**src/rtl/instr_fetch_unit.sv**
```systemverilog
// -----------------------------------------------------------------------------
// instr_fetch_unit
//
// Fetch stage and program counter for the multi-cycle core. Each accepted
// fetch request produces one instruction-memory read at the current PC. The
// returned word is latched into the instruction register (IR), and a one-cycle
// completion pulse goes back to the controller. The PC is updated on its own
// strobe and does not depend on the fetch FSM.
//
// Parameters
//   ADDR_W    PC / memory address width
//   INSTR_W   instruction width (field layout fixed for 16-bit words)
//   RESET_PC  PC value after reset
//
// Ports
//   clk            clock, rising edge
//   rst            synchronous active-high reset
//   fetch_start    one-cycle fetch request from the controller
//   pc_en          one-cycle PC update strobe
//   pc_ctrl        PC update select: 00 hold, 01 +1, 10 +sext(imm), 11 zext(imm)
//   mem_addr       registered read address (holds until next accepted fetch)
//   mem_req        one-cycle read request
//   mem_rdata      read data, valid with mem_rvalid
//   mem_rvalid     read data valid (only honoured while waiting for data)
//   done           one-cycle pulse: IR has been loaded
//   busy           high from fetch acceptance until done
//   opcode/rd/rs/imm  direct slices of IR: [15:12] [11:10] [9:8] [7:0]
//   pc             current program counter
//   fetch_overrun  sticky: a fetch request arrived while busy
// -----------------------------------------------------------------------------
module instr_fetch_unit #(
    parameter int unsigned       ADDR_W   = 8,
    parameter int unsigned       INSTR_W  = 16,
    parameter logic [ADDR_W-1:0] RESET_PC = '0
) (
    input  logic               clk,
    input  logic               rst,
    input  logic               fetch_start,
    input  logic               pc_en,
    input  logic [1:0]         pc_ctrl,
    output logic [ADDR_W-1:0]  mem_addr,
    output logic               mem_req,
    input  logic [INSTR_W-1:0] mem_rdata,
    input  logic               mem_rvalid,
    output logic               done,
    output logic               busy,
    output logic [3:0]         opcode,
    output logic [1:0]         rd,
    output logic [1:0]         rs,
    output logic [7:0]         imm,
    output logic [ADDR_W-1:0]  pc,
    output logic               fetch_overrun
);

    typedef enum logic [1:0] {
        IDLE = 2'd0,
        REQ  = 2'd1,
        WAIT = 2'd2,
        DONE = 2'd3
    } state_e;

    typedef enum logic [1:0] {
        PC_HOLD = 2'b00,
        PC_INC  = 2'b01,
        PC_REL  = 2'b10,
        PC_ABS  = 2'b11
    } pc_sel_e;

    state_e              state_q;
    logic [ADDR_W-1:0]   mem_addr_q;
    logic                mem_req_q;
    logic                done_q;
    logic                overrun_q;
    logic [INSTR_W-1:0]  ir_q;
    logic [ADDR_W-1:0]   pc_q;
    logic [ADDR_W-1:0]   pc_d;

    logic [ADDR_W-1:0]   imm_sext;
    logic [ADDR_W-1:0]   imm_zext;

    // -------------------------------------------------------------------------
    // Immediate extension to the address width. The immediate is always 8 bits
    // wide, so narrower address widths simply truncate it.
    // -------------------------------------------------------------------------
    if (ADDR_W > 8) begin : g_ext_wide
        assign imm_sext = {{(ADDR_W-8){ir_q[7]}}, ir_q[7:0]};
        assign imm_zext = {{(ADDR_W-8){1'b0}},    ir_q[7:0]};
    end else begin : g_ext_narrow
        assign imm_sext = ir_q[ADDR_W-1:0];
        assign imm_zext = ir_q[ADDR_W-1:0];
    end

    // -------------------------------------------------------------------------
    // PC next-state. Uses the IR as it stands before this edge, so a PC update
    // in the same cycle as an IR load still sees the previous immediate.
    // -------------------------------------------------------------------------
    always_comb begin
        // NOTE: default assignment first so every path drives pc_d; without it
        // a missing case arm would infer a latch.
        pc_d = pc_q;
        if (pc_en) begin
            unique case (pc_sel_e'(pc_ctrl))
                PC_HOLD: pc_d = pc_q;
                PC_INC:  pc_d = pc_q + ADDR_W'(1);
                PC_REL:  pc_d = pc_q + imm_sext;   // wraps modulo 2^ADDR_W
                PC_ABS:  pc_d = imm_zext;
            endcase
        end
    end

    always_ff @(posedge clk) begin
        // NOTE: sequential state uses non-blocking assignments so every register
        // samples pre-edge values, independent of statement order.
        if (rst) begin
            pc_q <= RESET_PC;
        end else begin
            pc_q <= pc_d;
        end
    end

    // -------------------------------------------------------------------------
    // Fetch FSM with registered outputs. mem_req and done are set on the edge
    // that enters REQ / DONE and cleared on the edge that leaves, so each is a
    // single-cycle pulse aligned with its state.
    // -------------------------------------------------------------------------
    always_ff @(posedge clk) begin
        if (rst) begin
            state_q    <= IDLE;
            mem_addr_q <= '0;
            mem_req_q  <= 1'b0;
            done_q     <= 1'b0;
            overrun_q  <= 1'b0;
            ir_q       <= '0;
        end else begin
            // Any request while a fetch is in flight is dropped and flagged.
            if (fetch_start && (state_q != IDLE)) begin
                overrun_q <= 1'b1;
            end

            unique case (state_q)
                IDLE: begin
                    done_q <= 1'b0;
                    if (fetch_start) begin
                        // Pre-update PC: a simultaneous pc_en moves pc_q at this
                        // same edge, but the read targets the old value.
                        mem_addr_q <= pc_q;
                        mem_req_q  <= 1'b1;
                        state_q    <= REQ;
                    end
                end
                REQ: begin
                    mem_req_q <= 1'b0;
                    state_q   <= WAIT;
                end
                WAIT: begin
                    // Data is only accepted here, so a response arriving in the
                    // same cycle as mem_req (still in REQ) is discarded.
                    if (mem_rvalid) begin
                        ir_q    <= mem_rdata;
                        done_q  <= 1'b1;
                        state_q <= DONE;
                    end
                end
                DONE: begin
                    done_q  <= 1'b0;
                    state_q <= IDLE;
                end
            endcase
        end
    end

    // -------------------------------------------------------------------------
    // Outputs: all registered or decoded straight from registers.
    // -------------------------------------------------------------------------
    assign mem_addr      = mem_addr_q;
    assign mem_req       = mem_req_q;
    assign done          = done_q;
    assign busy          = (state_q != IDLE);
    assign fetch_overrun = overrun_q;
    assign pc            = pc_q;

    assign opcode = ir_q[15:12];
    assign rd     = ir_q[11:10];
    assign rs     = ir_q[9:8];
    assign imm    = ir_q[7:0];

endmodule

```
**config.mk**
```make
export PLATFORM = ihp-sg13g2
export DESIGN_NAME = instr_fetch_unit
export DESIGN_NICKNAME = d
export VERILOG_FILES = /design/src/rtl/instr_fetch_unit.sv
export SDC_FILE = /design/constraint.sdc
export NUM_CORES = 1
export LEC_CHECK = 0
export BUFFER_PORTS_ARGS = -buffer_cell sg13g2_buf_2
export CORE_ASPECT_RATIO = 1.5
export CORE_UTILIZATION = 51
export CTS_BUF_LIST = sg13g2_buf_2 sg13g2_buf_4 sg13g2_buf_8
export DETAILED_ROUTE_END_ITERATION = 10
export GPL_TIMING_DRIVEN = 0
export MAX_ROUTING_LAYER = Metal4
export PLACE_DENSITY = 0.84
export SLEW_MARGIN = 20
export SYNTH_ARGS = -nofsm -noshare
export SYNTH_HDL_FRONTEND = slang
export SYNTH_SLANG_ARGS = --single-unit
```
**constraint.sdc**
```tcl
create_clock -name clk -period 1.2 [get_ports clk]
set_clock_uncertainty 0.05 [all_clocks]
set_input_delay 0.18 -clock clk [delete_from_list [all_inputs] [get_ports clk]]
set_output_delay 0.18 -clock clk [all_outputs]
set_load 0.02 [all_outputs]
```
# Yosys cells after proc, flatten, opt, wreduce, memory -nomap -nowiden
# Index checks and enable logic that the tools add are counted.
# word_totals
regBits	37
in_bits	23
# op_classes
reduce_logical	13
n_bitwise	1
addsub	2
eq_ne	8
mux	8
# op_table
op	count
one-hot mux 8 bit (3 select lines)	1
AND reduction 2 bit	6
adder 8 x 1 -> 8 bit, second input constant	1
adder 8 bit	1
equality test 2 bit, second input constant	4
one-hot mux 2 bit (4 select lines)	1
nonzero test 2 bit	3
equality test 2 x 1 -> 1 bit, second input constant	2
zero test 2 bit	2
two-way mux 2 bit	2
!= test 2 bit, second input constant	2
one-hot mux 1 bit (2 select lines)	2
two-way mux 1 bit	2
OR reduction 2 bit	1
logical AND 1 bit	1
inverter 1 bit	1

# Logic depth before layout (Yosys ltp)
# Gate-level depths: netlist of run 1.
# logic_depth
ltp_word	4
mapped_depth	7
depth_no_buf	6

# Worst setup path before layout of run 1
# Ideal clock, no wire load.
# synth_path
path_type	reg2reg
from	register ir_q[3]
to	register pc_q[7] (netlist: pc[7])
setup_slack_ns	-0.065
arrival_time_ns	1.096
stages_incl_launch_ff	8
setup_ns	0.119
synth_period_minus_slack_ns	1.265
required_time_ns	1.031
n_path_buf	1
path_cell_list	dfrbpq_1 -> buf_2 -> a21oi_1 -> o21ai_1 -> nor2b_1 -> nand4_1 -> mux2_1 -> or2_1
# synth_via
elab_chain_cells	2
# synth_lines
item	line_no	text
from (decl)	74	logic [INSTR_W-1:0] ir_q;
from (signal assigned)	159	ir_q <= mem_rdata;
adder 8 bit	105	PC_REL: pc_d = pc_q + imm_sext;
one-hot mux 8 bit (3 select lines)	102	unique case (pc_sel_e'(pc_ctrl))
to (signal assigned)	117	pc_q <= pc_d;
to (decl)	75	logic [ADDR_W-1:0] pc_q;
# Every way passes these cells.
# A chain may end at the register's enable or synchronous reset.

# Worst setup path in the final report of run 1
# layout_path
from	input pc_ctrl[0]
to	register pc_q[7] (netlist: pc[7])
# layout_via
elab_chain_cells	3
# layout_lines
item	line_no	text
from (decl)	40	input logic [1:0] pc_ctrl,
branches (longest 3 deep; another with one-hot mux 8 bit (3 select lines))	-	
# Several ways; the timed one is not identified.

==> results of run 1 <==
-- power groups by stage --
stage	logic [µW]	registers, µW	clock network [µW]
3_5_place_dp	319	1780	0
4_1_cts	339	1760	655
2_1_floorplan	173	1800	0
5_1_grt	413	1760	713
3_3_place_gp	294	1780	0
6_report	378	1760	649
-- logic make-up after synthesis --
family	synth area share [%]
AND/OR/NAND/NOR	27.1
AO/OA/AOI/OAI	19.5
flip-flops	43.1
buffers and inverters	5.48
XOR/XNOR	2.42
multiplexers	2.16
other	0.173
-- stage by stage --
| stage | setup slack (ps) | TNS [ps] | cells | cell area [µm²] |
|---|---|---|---|---|
| after CTS | -27.2 | -34.1 | 447 | 5550 |
| after global placement | -298 | -1410 | 398 | 5010 |
| final | -99.7 | -266 | 467 | 5860 |
| after floorplan | -3.98 | -3.98 | 341 | 4490 |
| after global routing | -174 | -757 | 467 | 5860 |
| after detailed placement | -360 | -2740 | 418 | 5150 |
-- cells in the final DEF (no fill, tap or decap), types with 9 or more instances in the layout --
master and count:
sg13g2_dfrbpq_1 28, sg13g2_buf_1 53, sg13g2_and2_1 9, sg13g2_dfrbpq_2 9, sg13g2_inv_1 14, sg13g2_nand3_1 9
sg13g2_nor2_1 15, sg13g2_o21ai_1 24, sg13g2_buf_2 70, sg13g2_a21oi_1 35, sg13g2_tiehi 37, sg13g2_nand2_1 64
sg13g2_buf_4 13
-- layout make-up --
class | instances | area (µm²)
tie | 37 | 269
clock buffer | 12 | 158
timing repair buffer | 115 | 1150
buffer | 18 | 152
fill | 361 | 2200
clock inverter | 3 | 16.3
inverter | 12 | 67.1
multi-input combinational | 233 | 2210
sequential | 37 | 1830
-- critical path, cell delays in order --
cell            delay (ps)
sg13g2_buf_2            70
sg13g2_buf_1           110
sg13g2_buf_1           200
sg13g2_nor2b_2         150
sg13g2_nor2_1          220
sg13g2_nor2_1          120
sg13g2_and2_1           90
sg13g2_mux2_1          110
sg13g2_or2_1           100
-- flip-flops by register name, summed over array words and instances, names as in the netlist --
name	count
ir_q	16
mem_req	1
state_q	2
mem_addr	8
pc	8
fetch_overrun	1
done	1
-- timing repair --
item,4_1_cts,5_1_grt
endpoints found under the setup margin,15,16
pin swaps,10,19
resized for setup,29,24
setup buffers,16,22
-- final timing paths --
| path | slack [ps] | endpoint | from | depth (start not counted) |
|---|---|---|---|---|
| worst max-delay path | -100 | pc[7] | pc_ctrl[0] | 9 |
| worst min-delay path | 70 | ir_q[10] | mem_rdata[10] | 3 |
| worst max register to register | -100 | pc[7] | pc[4] | 8 |
| worst min register to register | 230 | fetch_overrun | fetch_overrun | 2 |
-- layer usage --
metal	wire, µm	up-vias	track usage [%]	part of all wire (%)
Metal2	6030	1232	27.8	52
Metal3	4000	234	11.4	35
Metal4	1460	0	0.544	13
Metal5	0	-	-	0
Metal1	-	1356	-	-
==> summary.md, run 1 <==
| Metric | Value |
|---|---|
| Run status | `complete, but fails checks` |
| Violations in the final reports | `setup timing` |
| Height of the chip | `between 100 and 150 µm` |
| Predominant post-synthesis flop cell | `sg13g2_dfrbpq_1` |
| Worst endpoint data arrival time | `about 1400 ps` |
| Tap cell count | `0` |
| Portion of the clock cycle consumed by the worst path in the final layout | `108%` |
| Vias | `approximately 2800` |
| Worst Max-Slew Pin Slew | `248 ps` |
| Post-detailed-placement half-perimeter wirelength | `8.03 mm` |
| I/O pin cnt | `59` |
| Mean cell area of the mapped netlist | `13.8 µm²` |
| Total routing resource utilization after global routing | `13.0%` |
| FF+latch count, synth | `37` |
| CP Capture Type | `register` |
| Sequential fraction of the synthesis area | `43.1%` |
| Wire per inst | `24.6 µm` |
| Global-route wire length before repair | `between 15 and 20 mm` |
| Peak supply drop | `approximately 5.3 mV` |
| Relative slew slack | `90.1%` |
| Maximum root-to-sink buffer count | `2` |
| 1st-pass router iterations | `5` |
| Placeable Area | `between 8000 and 9000 µm²` |
| Yosys top cell area share | `43.1%` |
| Path class of the lowest-slack min-delay path | `in2reg` |
| Number of sinks on the clock net | `37` |
| Number of antenna violations at the first check in global routing | `0` |
| Register share of total power | `about 63%` |
| Max-Cap Viols | `0` |
| Overflow left after global routing | `0` |
| Total length of routed wires | `roughly 11 mm` |
| GP Congestion | `0.618` |
| Final setup violation count | `5` |
| Remaining DRCs | `0` |
| Count of standard-cell rows | `29` |
| Hold Worst Slack | `between 60 and 70 ps` |
| Startpoint types | `input port` |
| First-iteration detailed-routing DRC count | `roughly 240` |
| Peak Freq | `between 700 and 800 MHz` |
| Fraction of the core area covered by cells at the end of the flow | `72.7%` |
| Count of cell types in the netlist | `26` |
| Number of pins exceeding their max-slew limit in the final report | `0` |
| Clock transition at the registers of the reported paths | `roughly 40 ps` |
| Kind of critical path | `in2reg` |
| Cell area after synthesis | `about 4200 µm²` |
| Area growth from synthesis to final layout | `39.2%` |
| Share of cells above drive strength 1 | `between 20% and 30%` |
| Final setup slack of the worst path | `-99.7 ps` |
| TritonCTS Buffers | `9` |
| Most instantiated library cell after synthesis | `sg13g2_nand2_1` |
| Part of the power in combinational logic | `approximately 14%` |
| Pin count of the biggest net entering global routing | `9` |
| Number of vias per cell | `6.04` |
| Antenna Violating Nets Remaining | `0` |
| Number of nets in the final layout | `around 490` |
| Hold buffer count at CTS | `0` |
| Switching power share of the total | `20.5%` |
| Vias in the first global route | `approximately 2500` |
| Fin crit period | `between 1000 and 1500 ps` |
| Initial core utilization | `between 50% and 60%` |
| Sw power | `approximately 570 µW` |
| Top post-synthesis cells by count | `sg13g2_nand2_1 (66), sg13g2_a21oi_1 (39), sg13g2_dfrbpq_1 (37), sg13g2_o21ai_1 (24), sg13g2_buf_1 (19)` |
| Clock root buffer master | `sg13g2_buf_4` |
| Leading post-synthesis cells by cell area | `sg13g2_dfrbpq_1 (43%), sg13g2_nand2_1 (11%), sg13g2_a21oi_1 (8.4%), sg13g2_o21ai_1 (5.2%), sg13g2_buf_1 (3.3%)` |
| Synth warnings | `1` |
| Top cell type by total area after synthesis | `sg13g2_dfrbpq_1` |
| Antenna Cells | `0` |
| Clock latency on the worst-skew pair | `roughly 230 ps` |
| Data required time of the critical path | `1260 ps` |
| Pwr Density | `between 400 and 500 nW/µm²` |
| Final hold violation count | `0` |
| Horizontal extent of the die | `roughly 110 µm` |
| Largest driver fanout on the critical path | `8` |
| Number of input and output port buffers inserted | `57` |
| Cell-internal power | `2210 µW` |
| RSZ-0062 raised after global routing | `yes` |
| CTS tree | `built` |
| Leakage power of the design | `~0.18 µW` |
| H-Tree Depth | `3` |
| Synthesized instance count | `just over 300` |
| Area of the die | `16000 µm²` |
| Clock network fraction of design power | `23.3%` |
| Overall power of the completed layout | `2780 µW` |
| Max-fanout violation count | `0` |
(Power assumes the default switching activity.)
==> run 2, diff against run 1 <==
BUFFER_PORTS_ARGS = not set   (was -buffer_cell sg13g2_buf_2)
CORE_UTILIZATION = 55   (was 51)
DONT_BUFFER_PORTS = 1   (was not set)
PLACE_DENSITY = 0.77   (was 0.84)
clock period = 1.3 ns   (was 1.2 ns; I/O delays follow)
==> run 2 against run 1 <==
Net effect:
- the run now ends clean
- flip-flop and latch count did not move
- die area fell by 5.3%
- critical path depth fell by 1
- non-clock buffer count fell by 77
- count of clock-buffer cells in the layout fell by 3
- largest cell class unchanged
- largest power group unchanged
==> summary.md, run 2 (synthesis results as in run 1) <==
| Metric | Value |
|---|---|
| Placement-stage cell area | `4600 µm² (-11%)` |
| Maximum root-to-sink buffer count | `2 (unchanged)` |
| Peak Freq | `776 MHz` |
| Final setup slack of the worst path | `11.3 ps (+111 ps)` |
| Largest driver fanout on the critical path | `8 (unchanged)` |
| Clock root buffer master | `sg13g2_buf_4` |
| Buffers and inverters on the worst path | `2 (-1)` |
| Crit-path leading delay family | `simple AND/OR/NAND/NOR gates` |
| Height of the chip | `142 µm (-2.8%)` |
| Peak supply drop | `3.67 mV (-31%)` |
| Path class of the lowest-slack min-delay path | `in2reg` |
| Crit-path cells | `a21o_1 > nand3_1 > buf_2 > nand3_1 > buf_4 > nand4_1 > mux2_1 > or2_1` |
| Horizontal extent of the die | `106 µm (-2.5%)` |
| Post-detailed-placement half-perimeter wirelength | `7.40 mm (-7.8%)` |
| Largest incremental delay on the critical path | `270 ps (+50 ps)` |
| Fin crit period | `1290 ps` |
| Antenna Cells | `0 (unchanged)` |
| Worst Max-Slew Pin Slew | `340 ps (+91.4 ps)` |
| Non-filler instance count after layout | `387 (-17%)` |
| CTS tree | `built` |
| Kind of critical path | `reg2reg` |
| Leading cell types in the layout, fill and taps excluded | `sg13g2_nand2_1 (66), sg13g2_buf_1 (40), sg13g2_a21oi_1 (37), sg13g2_tiehi (37), sg13g2_dfrbpq_1 (26)` |
| First-iteration detailed-routing DRC count | `236 (+0.43%)` |
| GP Congestion | `0.613 (-0.82%)` |
| Post-route setup TNS | `0 ps (+266 ps)` |
| Startpoint types | `register` |
| Count of standard-cell rows | `27 (-6.9%)` |
| Capture instance of the worst register-to-register path | `pc[7]` |
| Relative slew slack | `86.5% (-3.6 points)` |
| Worst endpoint data arrival time | `1350 ps (about the same)` |
| Leading cell type in the layout, fill and taps excluded | `sg13g2_nand2_1` |
| Final setup violation count | `0 (-5)` |
| Number of input and output port buffers inserted | `0 (-100%)` |
| Wire per inst | `24.4 µm (-0.84%)` |
| Reg with most FFs | `ir_q` |
| Antenna Violating Nets Remaining | `0 (unchanged)` |
| Source of the critical timing path | `pc[0]` |
| R2R Path Start | `pc[0]` |
| Overflow left after global routing | `0 (unchanged)` |
| Number of stages on the worst setup path | `8 (-1)` |
| Cell area after layout | `5060 µm² (-14%)` |
| I/O pin cnt | `59 (unchanged)` |
| Number of flip-flops in the largest register | `16 (unchanged)` |
| 1st-pass router iterations | `4 (-1)` |
| Final hold violation count | `0 (unchanged)` |
| Run status | `finished, final reports clean` |
| Pwr Density | `478 nW/µm² (+0.58%)` |
| Vias in the first global route | `2242 (-11%)` |
| Number of pins exceeding their max-slew limit in the final report | `0 (unchanged)` |
| Placeable Area | `7250 µm² (-9.9%)` |
| Total routing resource utilization after global routing | `12.4% (-0.68 points)` |
| Number of nets in the final layout | `409 (-16%)` |
| Setup slack of the most critical reg-to-reg path | `10 ps (+110 ps)` |
| CP most frequent cell | `sg13g2_nand3_1` |
| Max-Cap Viols | `0 (unchanged)` |
| Number of vias per cell | `6.04 (about the same)` |
| Number of antenna violations at the first check in global routing | `0 (unchanged)` |
| Number of cells in the design after placement | `360 (-14%)` |
| Total length of routed wires | `9.45 mm (-18%)` |
| Share of cells above drive strength 1 | `11.1% (-13 points)` |
| Max-fanout violation count | `0 (unchanged)` |
| RSZ-0062 raised after global routing | `yes` |
| TritonCTS Buffers | `9 (unchanged)` |
| Leakage power of the design | `0.159 µW (-10%)` |
| Worst reg-to-reg path cell count | `8 (unchanged)` |
| Clock transition at the registers of the reported paths | `40 ps (about the same)` |
| H-Tree Depth | `3 (unchanged)` |
| CP Capture Type | `register` |
| Data required time of the critical path | `1360 ps (+100 ps)` |
| Pin count of the biggest net entering global routing | `10 (+1)` |
| Portion of the clock cycle consumed by the worst path in the final layout | `between 90 and 100%` |
| Number of sinks on the clock net | `37 (unchanged)` |
| Crit path capture | `pc[7]` |
| Clock latency on the worst-skew pair | `230 ps (about the same)` |
| Area of the die | `15100 µm² (-5.3%)` |
| Tap cell count | `0 (unchanged)` |
| Global-route wire length before repair | `14.5 mm (-11%)` |
| Remaining DRCs | `0 (unchanged)` |
| Area growth from synthesis to final layout | `20.4%` |
| Initial core utilization | `58.0% (+5.8 points)` |
| Slowest cell on crit path | `sg13g2_dfrbpq_2` |
| Placement-stage worst setup slack | `-298 ps (+62.3 ps)` |
| Vias | `2339 (-17%)` |
run 2: cell types whose count changed in the layout (fill, tap and decap cells not counted), sizes merged:
cell / change
buf: -80
run 2: final cells by class:
class,count,area [µm²]
Tie cell,37,269
Clock buffer,9,131
Fill cell,366,2190
Buffer,22,198
Sequential cell,37,1830
Timing Repair Buffer,34,361
Clock inverter,3,16.3
Inverter,12,67.1
Multi-Input combinational cell,233,2190
run 2: worst min path at each step:
| stage | startpoint | end | depth (start not counted) |
|---|---|---|---|
| after floorplan | state_q[0] | state_q[0] | 1 |
| after global placement | mem_rdata[15] | ir_q[15] | 2 |
| after detailed placement | mem_rdata[0] | ir_q[0] | 2 |
| after CTS | mem_rdata[0] | ir_q[0] | 2 |
| after global routing | mem_rdata[0] | ir_q[0] | 2 |
| final | mem_rdata[6] | ir_q[6] | 2 |
run 2: report_power, final:
part / switching (µW) / internal [µW]
Combinational: 144 / 86.3
Sequential: 55.0 / 1600
Clock: 275 / 261
run 2: timing repair:
| action | 4_1_cts | 5_1_grt |
|---|---|---|
| endpoints found under the setup margin | 13 | 14 |
| cloned | 0 | 0 |
| hold buffers | 0 | 0 |
| resized for setup | 28 | 11 |
| setup buffers | 6 | 9 |
| pin swaps | 5 | 7 |
run 2: metrics by stage:
| step | util [%] | power, µW | hold WS [ps] |
|---|---|---|---|
| 2_1_floorplan | - | 1810 | 243 |
| 3_3_place_gp | 61.6 | 1860 | 252 |
| 3_5_place_dp | 63.5 | 1880 | 254 |
| 4_1_cts | 68.0 | 2420 | 16.5 |
| 5_1_grt | 69.8 | 2510 | 0.490 |
| 6_report | 69.8 | 2420 | 22.5 |
run 2: worst register-to-register path, stage delays in order, from the launching register on:
cell and delay, ps:
sg13g2_dfrbpq_2 270, sg13g2_a21o_1 140, sg13g2_nand3_1 80, sg13g2_buf_2 100, sg13g2_nand3_1 50, sg13g2_buf_4 110
sg13g2_nand4_1 130, sg13g2_mux2_1 160, sg13g2_or2_1 100
run 2: metal layers:
metal / track usage, % / up-vias / wire [µm]
Metal5: - / - / 0
Metal4: 1.68 / 0 / 832
Metal3: 12.3 / 118 / 3700
Metal2: 23.1 / 1023 / 4910
Metal1: - / 1198 / -
==> run 3, diff against run 2 <==
PLACE_DENSITY = 0.8   (was 0.77)
clock period = 1.1 ns   (was 1.3 ns; I/O delays follow)
==> run 3 against run 2 <==
Net effect:
- the run now ends with setup timing unresolved
- final area up 5.5%
- first-iteration DRC count up 8.1%
- die area unchanged
- critical path depth up 1
- wire length up 8.1%
- combinational power up 37%
- cell count up 4.4%
- flip-flop and latch count unchanged
- core utilization up 3.9 points
- total power up 23%
- global-route usage up 0.83 points
==> summary.md, run 3 (synthesis results as in run 1) <==
| Metric | Value |
|---|---|
| CP most frequent cell | `sg13g2_o21ai_1` |
| Switching power share of the total | `19.7% (+0.098 points)` |
| Leading cell type in the layout, fill and taps excluded | `sg13g2_nand2_1` |
| Reg with most FFs | `ir_q` |
| Routed length on Metal3 | `3.69 mm (-0.46%)` |
| Slowest cell on crit path | `sg13g2_dfrbpq_2` |
| First-iteration detailed-routing DRC count | `255 (+8.1%)` |
| Crit-path leading delay family | `simple AND/OR/NAND/NOR gates` |
| Worst endpoint data arrival time | `1430 ps (+80 ps)` |
| Placement-stage cell area | `4650 µm² (+0.91%)` |
| 1st-pass router iterations | `5 (+1)` |
| Largest driver fanout on the critical path | `5 (-3)` |
| Pwr Density | `560 nW/µm² (+17%)` |
| Height of the chip | `142 µm (unchanged)` |
| Tap cell count | `0 (unchanged)` |
| Clock transition at the registers of the reported paths | `50 ps (about the same)` |
| Total routing resource utilization after global routing | `13.2% (+0.83 points)` |
| Fin crit period | `1370 ps (+84.9 ps)` |
| Area growth from synthesis to final layout | `27.0%` |
| Pin count of the biggest net entering global routing | `10 (unchanged)` |
| Startpoint types | `register` |
| Overflow left after global routing | `0 (unchanged)` |
| Count of standard-cell rows | `27 (unchanged)` |
| Placement-stage worst setup slack | `-374 ps (-76.4 ps)` |
| Number of stages on the worst setup path | `9 (+1)` |
| Number of sinks on the clock net | `37 (unchanged)` |
| Crit-path cells | `buf_8 > buf_16 > a21oi_2 > o21ai_1 > nor2b_2 > buf_1 > nand4_1 > o21ai_1 > mux2_1` |
| Metal2 WL | `5.57 mm (+13%)` |
| Area of the die | `15100 µm² (unchanged)` |
| Number of vias per cell | `6.25 (+3.4%)` |
| Number of flip-flops in the largest register | `16 (unchanged)` |
| RSZ-0062 raised after global routing | `yes` |
| Worst Max-Slew Pin Slew | `348 ps (+8.07 ps)` |
| Initial core utilization | `58.0% (unchanged)` |
| Vias | `2525 (+8.0%)` |
| Horizontal extent of the die | `106 µm (unchanged)` |
| Vias in the first global route | `2337 (+4.2%)` |
| Final setup slack of the worst path | `-274 ps (-285 ps)` |
| Buffers and inverters on the worst path | `3 (+1)` |
| GP Congestion | `0.638 (+4.1%)` |
| Leading cell types in the layout, fill and taps excluded | `sg13g2_nand2_1 (63), sg13g2_buf_1 (37), sg13g2_a21oi_1 (37), sg13g2_tiehi (37), sg13g2_dfrbpq_1 (25)` |
| Sw power | `589 µW (+24%)` |
| Final hold violation count | `0 (unchanged)` |
| Worst reg-to-reg path cell count | `9 (+1)` |
| Cell area after layout | `5340 µm² (+5.5%)` |
| Wire per inst | `25.3 µm (+3.6%)` |
| CP Capture Type | `register` |
| Path class of the lowest-slack min-delay path | `in2reg` |
| Portion of the clock cycle consumed by the worst path in the final layout | `125% (+26 points)` |
| Max-fanout violation count | `0 (unchanged)` |
| Leakage power of the design | `0.147 µW (-7.8%)` |
| Hold Worst Slack | `20.5 ps (-1.96 ps)` |
| Kind of critical path | `reg2reg` |
| Clock network fraction of design power | `23.9% (+1.8 points)` |
| CTS tree | `built` |
| Antenna Violating Nets Remaining | `0 (unchanged)` |
| I/O pin cnt | `59 (unchanged)` |
| Maximum root-to-sink buffer count | `2 (unchanged)` |
| Hold path depth | `2 (unchanged)` |
| Number of pins exceeding their max-slew limit in the final report | `0 (unchanged)` |
| Clock root buffer master | `sg13g2_buf_4` |
| Number of input and output port buffers inserted | `0 (unchanged)` |
| Share of cells above drive strength 1 | `13.1% (+2.0 points)` |
| Peak supply drop | `8.26 mV (+130%)` |
| Max-Cap Viols | `0 (unchanged)` |
| Violations in the final reports | `setup timing` |
| DR WL Metal4 | `954 µm (+15%)` |
| Number of antenna violations at the first check in global routing | `0 (unchanged)` |
| Highest routed layer | `Metal4` |
| Part of the power in combinational logic | `10.6% (+1.1 points)` |
| Placeable Area | `7250 µm² (unchanged)` |
| Cell-internal power | `2400 µW (+23%)` |
| Relative slew slack | `86.1% (-0.32 points)` |
| H-Tree Depth | `3 (unchanged)` |
| Data required time of the critical path | `1160 ps (-200 ps)` |
| Global-route wire length before repair | `15.6 mm (+7.8%)` |
| Peak Freq | `728 MHz (-6.2%)` |
| Remaining DRCs | `0 (unchanged)` |
| Clock latency on the worst-skew pair | `220 ps (about the same)` |
| Total length of routed wires | `10.2 mm (+8.1%)` |
| Post-detailed-placement half-perimeter wirelength | `7.40 mm (about the same)` |
| Number of nets in the final layout | `422 (+3.2%)` |
| Register share of total power | `65.5% (-2.8 points)` |
| Antenna Cells | `0 (unchanged)` |
| Final setup violation count | `7 (+7)` |
| Run status | `complete, but fails checks` |
| TritonCTS Buffers | `9 (unchanged)` |
| Largest incremental delay on the critical path | `230 ps (-40 ps)` |
## run 3: path summary, 6_finish.rpt
kind	end	slack [ps]	startpoint
worst max-delay path	pc[5]	-270	ir_q[3]
worst min-delay path	fetch_overrun	20	fetch_start
worst min register to register	mem_req	310	state_q[1]
worst max register to register	pc[5]	-270	ir_q[3]
## run 3: through the flow
stage	utilization (%)	setup TNS, ps	total power [µW]	instances
6_report	73.7	-1220	2990	404
5_1_grt	73.7	-1680	3090	404
3_5_place_dp	64.1	-3670	2230	360
4_1_cts	72.5	-1080	2990	399
2_1_floorplan	-	-278	2150	341
3_3_place_gp	62.2	-2210	2200	341
## run 3: area by class of cell
cell class | instances | area (µm²)
Tie cell | 37 | 269
Multi-Input combinational cell | 233 | 2210
Sequential cell | 37 | 1830
Clock inverter | 3 | 16.3
Clock buffer | 13 | 167
Timing Repair Buffer | 49 | 602
Inverter | 12 | 67.1
Buffer | 20 | 180
Fill cell | 346 | 1910
## run 3: timing repair
item                                    4_1_cts  5_1_grt
endpoints found under the hold margin        16        0
endpoints found under the setup margin       17       16
pin swaps                                     8        7
hold buffers                                 16        0
setup buffers                                 8        6
gates resized for setup                      25       13
## run 3: power groups by stage
stage	Clock [µW]	Combinational [µW]	Sequential (µW)
after floorplan	0	190	1960
after global placement	0	230	1970
after detailed placement	0	251	1980
after CTS	732	300	1960
after global routing	778	349	1960
final	716	316	1960
## run 3: routing by layer
metal | global-route usage, % | vias to the layer above
Metal1 | - | 1227
Metal2 | 26.3 | 1155
Metal3 | 12.5 | 143
Metal4 | 0.886 | 0
Metal5 | - | -
